===== src/rtl/fibo_datapath_if.sv =====
// Controller-to-datapath bus for the Fibonacci engine: register file
// addressing, ALU opcode, write-back select and the returned status/data.
interface fibo_datapath_if #(
  parameter int unsigned size = 4
);
  logic [size-3:0] wrt_addr;
  logic            wrt_en;
  logic            load_data;
  logic [size-3:0] rd_addr1;
  logic [size-3:0] rd_addr2;
  logic [size-2:0] alu_opcode;
  logic [size-1:0] count;
  logic            zero_flag;
  logic [size-1:0] data;

  // Controller side: drives control and seed, observes write-back and status.
  modport master (
    output wrt_addr, wrt_en, load_data, rd_addr1, rd_addr2, alu_opcode, count,
    input  zero_flag, data
  );

  // Datapath side.
  modport slave (
    input  wrt_addr, wrt_en, load_data, rd_addr1, rd_addr2, alu_opcode, count,
    output zero_flag, data
  );
endinterface


===== src/rtl/fibo_datapath.sv =====
// Fibonacci engine datapath: 2^(size-2)-entry register file with two
// asynchronous read ports, an 8-operation ALU and a write-back mux that picks
// either the external seed (count) or the ALU result.
module fibo_datapath #(
  parameter int unsigned size = 4
) (
  input logic           clk,
  input logic           rst,
  fibo_datapath_if.slave bus
);

  localparam int unsigned addr_w = size - 2;
  localparam int unsigned op_w   = size - 1;
  localparam int unsigned depth  = 1 << addr_w;

  localparam logic [op_w-1:0] op_pass_a = op_w'(0);
  localparam logic [op_w-1:0] op_pass_b = op_w'(1);
  localparam logic [op_w-1:0] op_and    = op_w'(2);
  localparam logic [op_w-1:0] op_or     = op_w'(3);
  localparam logic [op_w-1:0] op_xor    = op_w'(4);
  localparam logic [op_w-1:0] op_sub    = op_w'(5);
  localparam logic [op_w-1:0] op_add    = op_w'(6);
  localparam logic [op_w-1:0] op_inc    = op_w'(7);

  logic [size-1:0] regs [depth];
  logic [size-1:0] opnd_a;
  logic [size-1:0] opnd_b;
  logic [size-1:0] alu_result;
  logic [size-1:0] wb_data;

  // Asynchronous reads; a write lands only at the edge, so there is no bypass.
  assign opnd_a = regs[bus.rd_addr1];
  assign opnd_b = regs[bus.rd_addr2];

  // ALU: all arithmetic wraps modulo 2^size, carry/borrow dropped.
  always_comb begin
    alu_result = '0;
    case (bus.alu_opcode)
      op_pass_a: alu_result = opnd_a;
      op_pass_b: alu_result = opnd_b;
      op_and:    alu_result = opnd_a & opnd_b;
      op_or:     alu_result = opnd_a | opnd_b;
      op_xor:    alu_result = opnd_a ^ opnd_b;
      op_sub:    alu_result = opnd_a - opnd_b;
      op_add:    alu_result = opnd_a + opnd_b;
      op_inc:    alu_result = opnd_a + size'(1);
      default:   alu_result = '0;
    endcase
  end

  // Write-back mux; the same value is exported and written to the register file.
  always_comb begin
    wb_data = bus.load_data ? bus.count : alu_result;
  end

  assign bus.data      = wb_data;
  // Status reflects the ALU alone, independent of the write-back select.
  assign bus.zero_flag = (alu_result == '0);

  // Register file update; reset takes priority over a same-cycle write.
  always_ff @(posedge clk) begin
    if (rst) begin
      regs <= '{default: '0};
    end else if (bus.wrt_en) begin
      regs[bus.wrt_addr] <= wb_data;
    end
  end

endmodule


===== src/flat_wrapper.sv =====
// flat-port wrapper written by rule: the top's interface ports become plain ports
module fibo_datapath_flat 
#(
  parameter int unsigned size = 4
)
  (clk, rst, bus_wrt_addr, bus_wrt_en, bus_load_data, bus_rd_addr1, bus_rd_addr2, bus_alu_opcode, bus_count, bus_zero_flag, bus_data);
  fibo_datapath_if #(.size(size)) bus_i ();
  input logic clk;
  input logic rst;
  input wire logic [$bits(bus_i.wrt_addr)-1:0] bus_wrt_addr;
  input wire logic [$bits(bus_i.wrt_en)-1:0] bus_wrt_en;
  input wire logic [$bits(bus_i.load_data)-1:0] bus_load_data;
  input wire logic [$bits(bus_i.rd_addr1)-1:0] bus_rd_addr1;
  input wire logic [$bits(bus_i.rd_addr2)-1:0] bus_rd_addr2;
  input wire logic [$bits(bus_i.alu_opcode)-1:0] bus_alu_opcode;
  input wire logic [$bits(bus_i.count)-1:0] bus_count;
  output wire logic [$bits(bus_i.zero_flag)-1:0] bus_zero_flag;
  output wire logic [$bits(bus_i.data)-1:0] bus_data;
  assign bus_i.wrt_addr = bus_wrt_addr;
  assign bus_i.wrt_en = bus_wrt_en;
  assign bus_i.load_data = bus_load_data;
  assign bus_i.rd_addr1 = bus_rd_addr1;
  assign bus_i.rd_addr2 = bus_rd_addr2;
  assign bus_i.alu_opcode = bus_alu_opcode;
  assign bus_i.count = bus_count;
  assign bus_zero_flag = bus_i.zero_flag;
  assign bus_data = bus_i.data;
  fibo_datapath #(.size(size)) u_core (.clk(clk), .rst(rst), .bus(bus_i));
endmodule

===== config.mk =====
export PLATFORM = ihp-sg13g2
export DESIGN_NAME = fibo_datapath_flat
export DESIGN_NICKNAME = d
export VERILOG_FILES = /design/src/rtl/fibo_datapath_if.sv /design/src/rtl/fibo_datapath.sv /design/src/flat_wrapper.sv
export SDC_FILE = /design/constraint.sdc
export NUM_CORES = 1
export LEC_CHECK = 0
export CELL_PAD_IN_SITES_DETAIL_PLACEMENT = 0
export CELL_PAD_IN_SITES_GLOBAL_PLACEMENT = 2
export CORE_MARGIN = 24
export CORE_UTILIZATION = 43
export CTS_BUF_LIST = sg13g2_buf_8 sg13g2_buf_16
export CTS_CLUSTER_SIZE = 7
export DETAILED_ROUTE_END_ITERATION = 7
export DONT_BUFFER_PORTS = 1
export PLACE_DENSITY_LB_ADDON = 0.1
export REMOVE_ABC_BUFFERS = 1
export SYNTH_ARGS = -nofsm -noshare
export SYNTH_HDL_FRONTEND = slang
export SYNTH_SLANG_ARGS = --single-unit

===== constraint.sdc =====
create_clock -name clk -period 4.18 [get_ports clk]
set_input_delay 0.209 -clock clk [delete_from_list [all_inputs] [get_ports clk]]
set_output_delay 0.209 -clock clk [all_outputs]
set_load 0.01 [all_outputs]

==> out/metrics.csv, run 1 <==
metric;value;unit
CTS Sinks;16;
Leak;226;nW
CP Data Required Time;3970;ps
die height;130;um
GRT Max-Usage Layer;Metal2;
clock slew at reported path FFs;20;ps
setup bufs post-CTS;0;
Slew @ Worst Pin;393;ps
Final Cycle Share;53.7;%
CTS tree;done;
CP Launch Type;flop;
DP HPWL;4.91;mm
ratio of cells with drive above 1 in the final layout;3.86;%
WHS;126;ps
grt Metal4 use;0;%
wire length of the first global-routing pass;9.67;mm
Max Cap Viol;0;
vias per cell;6.67;
Biggest register;u_core.regs;
number of global-route vias before repair;1569;
Hold Fails Final Rpt;0;
gr ovfl total;0;
Row Count;21;
Tapcells;0;
Hold-fix buffers, CTS;0;
headroom to the max-slew limit;84.3;%
Post-Syn Instances;215;
count of final setup violators;0;
leading registers by flop count;u_core.regs (16);
initial antenna violation count;0;
initial drt markers;89;
commonest non-fill, non-tap cells in the layout;nor2_1, o21ai_1, a21oi_1, dfrbpq_1, tiehi;
post-synthesis register bit count;16;
drt first pass iters;4;
Setup crit end kind;output port;
synthesized area;0.00291;mm2
Detail Route Antenna Nets;0;
Skew-Pair Late Insertion Delay;140;ps
IO Port Bufs;0;
Max Clk Rate;445;MHz
RSZ-0062 raised after global routing;false;
die area;0.0170;mm2
Tmin final;2250;ps
Mapped Avg Cell Area;13.5;um2
worst hold path class;input pin to flop;
routed via count;1553;
Initial Util;44.7;%
Crit Path Max Fanout;8;
nets;252;
Ys Warns;1;
GP Congestion;0.497;
register area share after synthesis;26.9;%
peak supply drop;0.00129;V
Die Span X;130;um
post-synth cell types;29;
Area Overhead vs Synth;4.92;%
Setup TNS Final;0;ps
core area;0.00652;mm2
max reg flops;16;
CTS Root Cell;buf_8;
commonest non-fill, non-tap cell in the layout;nor2_1;
Worst Skew;1.42;ps
DRC;0;
PD cells;140;mW/mm2
io pins;22;
largest net degree at the start of global routing;17;
Clock Path Buffers;2;
routed wire length;5.96;mm
Final Max Tran Viols;0;
status;complete, no violations;
H-Tree Depth;2;
TritonCTS buffer count;5;
GR Util All Layers;4.95;%
Post-CTS Resized;0;
pins over their fanout limit;0;
WS Path Type;flop to output port;
Layout fillers;403;
GRT Metal2 Usage;13.2;%
# diodes;0;
CP arrival;2040;ps
GRT Metal3 Usage;7.31;%
routed length per instance;25.6;um
[worst paths after layout]
path | start | to | slack, ps | cells after the start
min | rst | u_core.regs[13] | 130 | 1
max reg2reg | u_core.regs[5] | u_core.regs[7] | 2130 | 10
min reg2reg | u_core.regs[2] | u_core.regs[2] | 320 | 2
max | u_core.regs[5] | bus_data[3] | 1930 | 10
[critical path: stages, from the launching register on]
cell and delay, ps:
dfrbpq_1 210, mux4_1 230, buf_1 140, buf_1 170, and2_1 150, a221oi_1 100, or3_2 200, a22oi_1 140
xnor2_1 110, a221oi_1 330, inv_1 140
[stage by stage]
| stage | setup WS [ps] | std cells | power [W] | cell area (um2) | util (%) |
|---|---|---|---|---|---|
| 2_1_floorplan | 2450 | 219 | 0.000282 | 2870 | - |
| 3_3_place_gp | 2120 | 228 | 0.000297 | 2940 | 45.1 |
| 3_5_place_dp | 2040 | 228 | 0.000298 | 2940 | 45.1 |
| 4_1_cts | 1920 | 233 | 0.000429 | 3060 | 46.9 |
| 5_1_grt | 1720 | 233 | 0.000445 | 3060 | 46.9 |
| 6_report | 1930 | 233 | 0.000427 | 3060 | 46.9 |
[metal layers]
metal	routed length (um)	up-vias
Metal1	-	813
Metal2	3480	712
Metal3	2330	28
Metal4	149	0
Metal5	0	-
[cell usage after synthesis (all sizes together)]
master	number	share of area (%)
a21o	9	3.9
a21oi	16	5.0
a221oi	6	3.0
a22oi	10	3.7
and2	11	3.4
and3	3	1.3
and4	2	1.0
buf	11	5.1
dfrbpq	16	27
inv	8	1.5
mux4	8	10
nand2	9	2.2
nand2b	11	3.4
nand3	7	2.2
nand3b	4	1.7
nand4	2	0.75
nor2	41	10
nor2b	2	0.62
nor3	9	2.8
o21ai	16	5.0
or2	6	2.0
or3	3	1.4
tiehi	1	0.25
xnor2	4	2.0
[power by group]
group / switching [W] / internal, W
combinational: 0.0000416 / 0.0000358
clock: 0.0000417 / 0.0000878
sequential: 0.00000318 / 0.000216
[layout make-up]
cell class	count	area [um2]	area share, %
sequential	16	784	25.7
inverter	8	43.5	1.43
multi-input combinational	179	1930	63.1
tie	16	116	3.80
clock buffer	5	118	3.86
timing repair buffer	9	65.3	2.14
[kinds of logic after synthesis]
logic type | share of synthesized area [%]
AO/OA/AOI/OAI | 20.6
XOR/XNOR | 1.99
buffers and inverters | 6.61
flip-flops | 26.9
multiplexers | 10.5
other | 0.249
AND/OR/NAND/NOR | 33.2
Power figures use the tool's default switching activity.
==> inputs of run 2 (changes only) <==
--- a/config.mk
+++ b/config.mk
@@ -8,7 +8,7 @@
 export CELL_PAD_IN_SITES_DETAIL_PLACEMENT = 0
 export CELL_PAD_IN_SITES_GLOBAL_PLACEMENT = 2
 export CORE_MARGIN = 24
-export CORE_UTILIZATION = 43
+export CORE_UTILIZATION = 40
 export CTS_BUF_LIST = sg13g2_buf_8 sg13g2_buf_16
 export CTS_CLUSTER_SIZE = 7
 export DETAILED_ROUTE_END_ITERATION = 7
==> constraint.sdc (replaced) <==
create_clock -name clk -period 2.1 [get_ports clk]
set_input_delay 0.105 -clock clk [delete_from_list [all_inputs] [get_ports clk]]
set_output_delay 0.105 -clock clk [all_outputs]
set_load 0.01 [all_outputs]
==> out/metrics.csv, run 2 (synthesized netlist as in run 1, its figures left out) <==
metric;value;unit;change
initial antenna violation count;0;;unchanged
die height;133;um;+2.3%
TritonCTS buffer count;5;;unchanged
slowest stage delay, CP;250;ps;-80 ps
Logic pwr share;18.4;%;+0.2 points
Leak;235;nW;+4.0%
WS Path Type;flop to output port;;
Design Area, Final;0.00307;mm2;+0.53%
H-Tree Depth;2;;unchanged
initial drt markers;91;;+2.2%
CP Data Required Time;2000;ps;-1970 ps
nets;254;;+0.79%
pins over their fanout limit;0;;unchanged
CP arrival;1790;ps;-250 ps
commonest non-fill, non-tap cell in the layout;nor2_1;;
Slew @ Worst Pin;349;ps;-43.8 ps
CTS tree;done;;
die area;0.0178;mm2;+4.7%
drt first pass iters;4;;unchanged
number of global-route vias before repair;1540;;-1.8%
switching power;0.000169;W;+95%
largest net degree at the start of global routing;17;;unchanged
Worst Skew;2.66;ps;+1.24 ps
commonest non-fill, non-tap cells in the layout;nor2_1, o21ai_1, a21oi_1, dfrbpq_1, tiehi;;
Internal Power;0.000678;W;+100%
count of final setup violators;0;;unchanged
vias per cell;6.69;;+0.43%
CP Launch Type;flop;;
Initial Util;43.2;%;-1.5 points
clock slew at reported path FFs;20;ps;about the same
RSZ-0062 raised after global routing;false;;
worst hold path class;input pin to flop;;
PD cells;276;mW/mm2;+97%
max reg flops;16;;unchanged
Layout fillers;441;;+9.4%
R2R depth;10;;unchanged
Tapcells;0;;unchanged
wire length of the first global-routing pass;9.24;mm;-4.5%
Crit Path Max Fanout;8;;unchanged
IO Port Bufs;0;;unchanged
CTS Sinks;16;;unchanged
Detail Route Antenna Nets;0;;unchanged
Hold Fails Final Rpt;0;;unchanged
Row Count;21;;unchanged
Skew-Pair Late Insertion Delay;140;ps;about the same
DRC;0;;unchanged
Post-CTS Resized;0;;unchanged
Die Span X;133;um;+2.3%
peak supply drop;0.00308;V;+140%
Area Overhead vs Synth;5.48;%;
GR Util All Layers;4.58;%;-0.37 points
ratio of cells with drive above 1 in the final layout;4.26;%;+0.39 points
CTS Root Cell;buf_8;;
Setup TNS Final;0;ps;unchanged
io pins;22;;unchanged
Net Sw Frac;19.9;%;-0.36 points
Tmin final;1900;ps;
dpl cell area;0.00294;mm2;+0.25%
Final Max Tran Viols;0;;unchanged
total power draw;0.000847;W;+99%
status;complete, no violations;;
Layout Utilization;45.5;%;-1.3 points
clock power share;30.0;%;-0.4 points
# diodes;0;;unchanged
Biggest register;u_core.regs;;
crit path max-delay cell type;mux4_1;;
Max Clk Rate;527;MHz;
gr ovfl total;0;;unchanged
Setup crit end kind;output port;;
worst-path cell chain;mux4_1 -> buf_1 -> buf_1 -> or2_1 -> a21oi_1 -> a21o_1 -> a221oi_1 -> nand2_1 -> or3_1 -> a21oi_1;;
Max Cap Viol;0;;unchanged
Flop pwr share;51.6;%;+0.2 points
GP Congestion;0.472;;-5.0%
Clock Path Buffers;2;;unchanged
core area;0.00674;mm2;+3.5%
leading registers by flop count;u_core.regs (16);;
headroom to the max-slew limit;86.1;%;+1.7 points
hold depth;1;;unchanged
routed via count;1573;;+1.3%
routed wire length;5.87;mm;-1.4%
Final Cycle Share;90.4;%;
DP HPWL;4.85;mm;-1.3%
routed length per instance;25.0;um;-2.2%
[run 2: changes by cell type in the layout (fill, tap and decap cells not counted), sizes merged]
cell  delta
buf      +2
[run 2: timing repair]
action / CTS / global route
hold buffers: 0 / 0
hold endpoints to repair: 0 / 0
setup buffers: 0 / 1
endpoints found under the setup margin: 0 / 5
[run 2: area by class of cell]
type                            instances  area (um2)  area share (%)
Multi-Input combinational cell        179        1930            62.8
Sequential cell                        16         784            25.5
Clock buffer                            5         118            3.84
Tie cell                               16         116            3.78
Timing Repair Buffer                   11        81.6            2.66
Inverter                                8        43.5            1.42
[run 2: final timing paths]
| path | from | end | slack, ps |
|---|---|---|---|
| worst max register to register | u_core.regs[13] | u_core.regs[15] | 260 |
| worst min-delay path | rst | u_core.regs[2] | 30 |
| worst max-delay path | u_core.regs[13] | bus_zero_flag | 200 |
| worst min register to register | u_core.regs[2] | u_core.regs[2] | 320 |
[run 2: power by group through the flow]
stage | Clock, W | Combinational [W] | Sequential, W
6_report | 0.000254 | 0.000156 | 0.000437
5_1_grt | 0.000277 | 0.000172 | 0.000438
4_1_cts | 0.000260 | 0.000155 | 0.000437
3_5_place_dp | 0 | 0.000154 | 0.000440
3_3_place_gp | 0 | 0.000153 | 0.000439
2_1_floorplan | 0 | 0.000124 | 0.000438
[run 2: through the flow]
| stage | std cells | hold WS (ps) | setup slack [ps] |
|---|---|---|---|
| 6_report | 235 | 25.5 | 201 |
| 5_1_grt | 235 | 21.8 | 29.0 |
| 4_1_cts | 234 | 24.6 | 10.3 |
| 3_5_place_dp | 229 | 174 | 137 |
| 3_3_place_gp | 229 | 173 | 201 |
| 2_1_floorplan | 219 | 161 | 503 |
[run 2: per-layer routing]
metal	GRT usage [%]	wire length, um	vias to the layer above
Metal5	0	0	-
Metal4	0	141	0
Metal3	6.58	2310	37
Metal2	12.5	3430	717
Metal1	-	-	819
[run 2: critical path: cells and delay by family (launching register included)]
family          cells  cell delay [ps]
buf+inv             2              310
mux                 1              250
simple gates        3              430
flops               1              200
compound gates      4              470
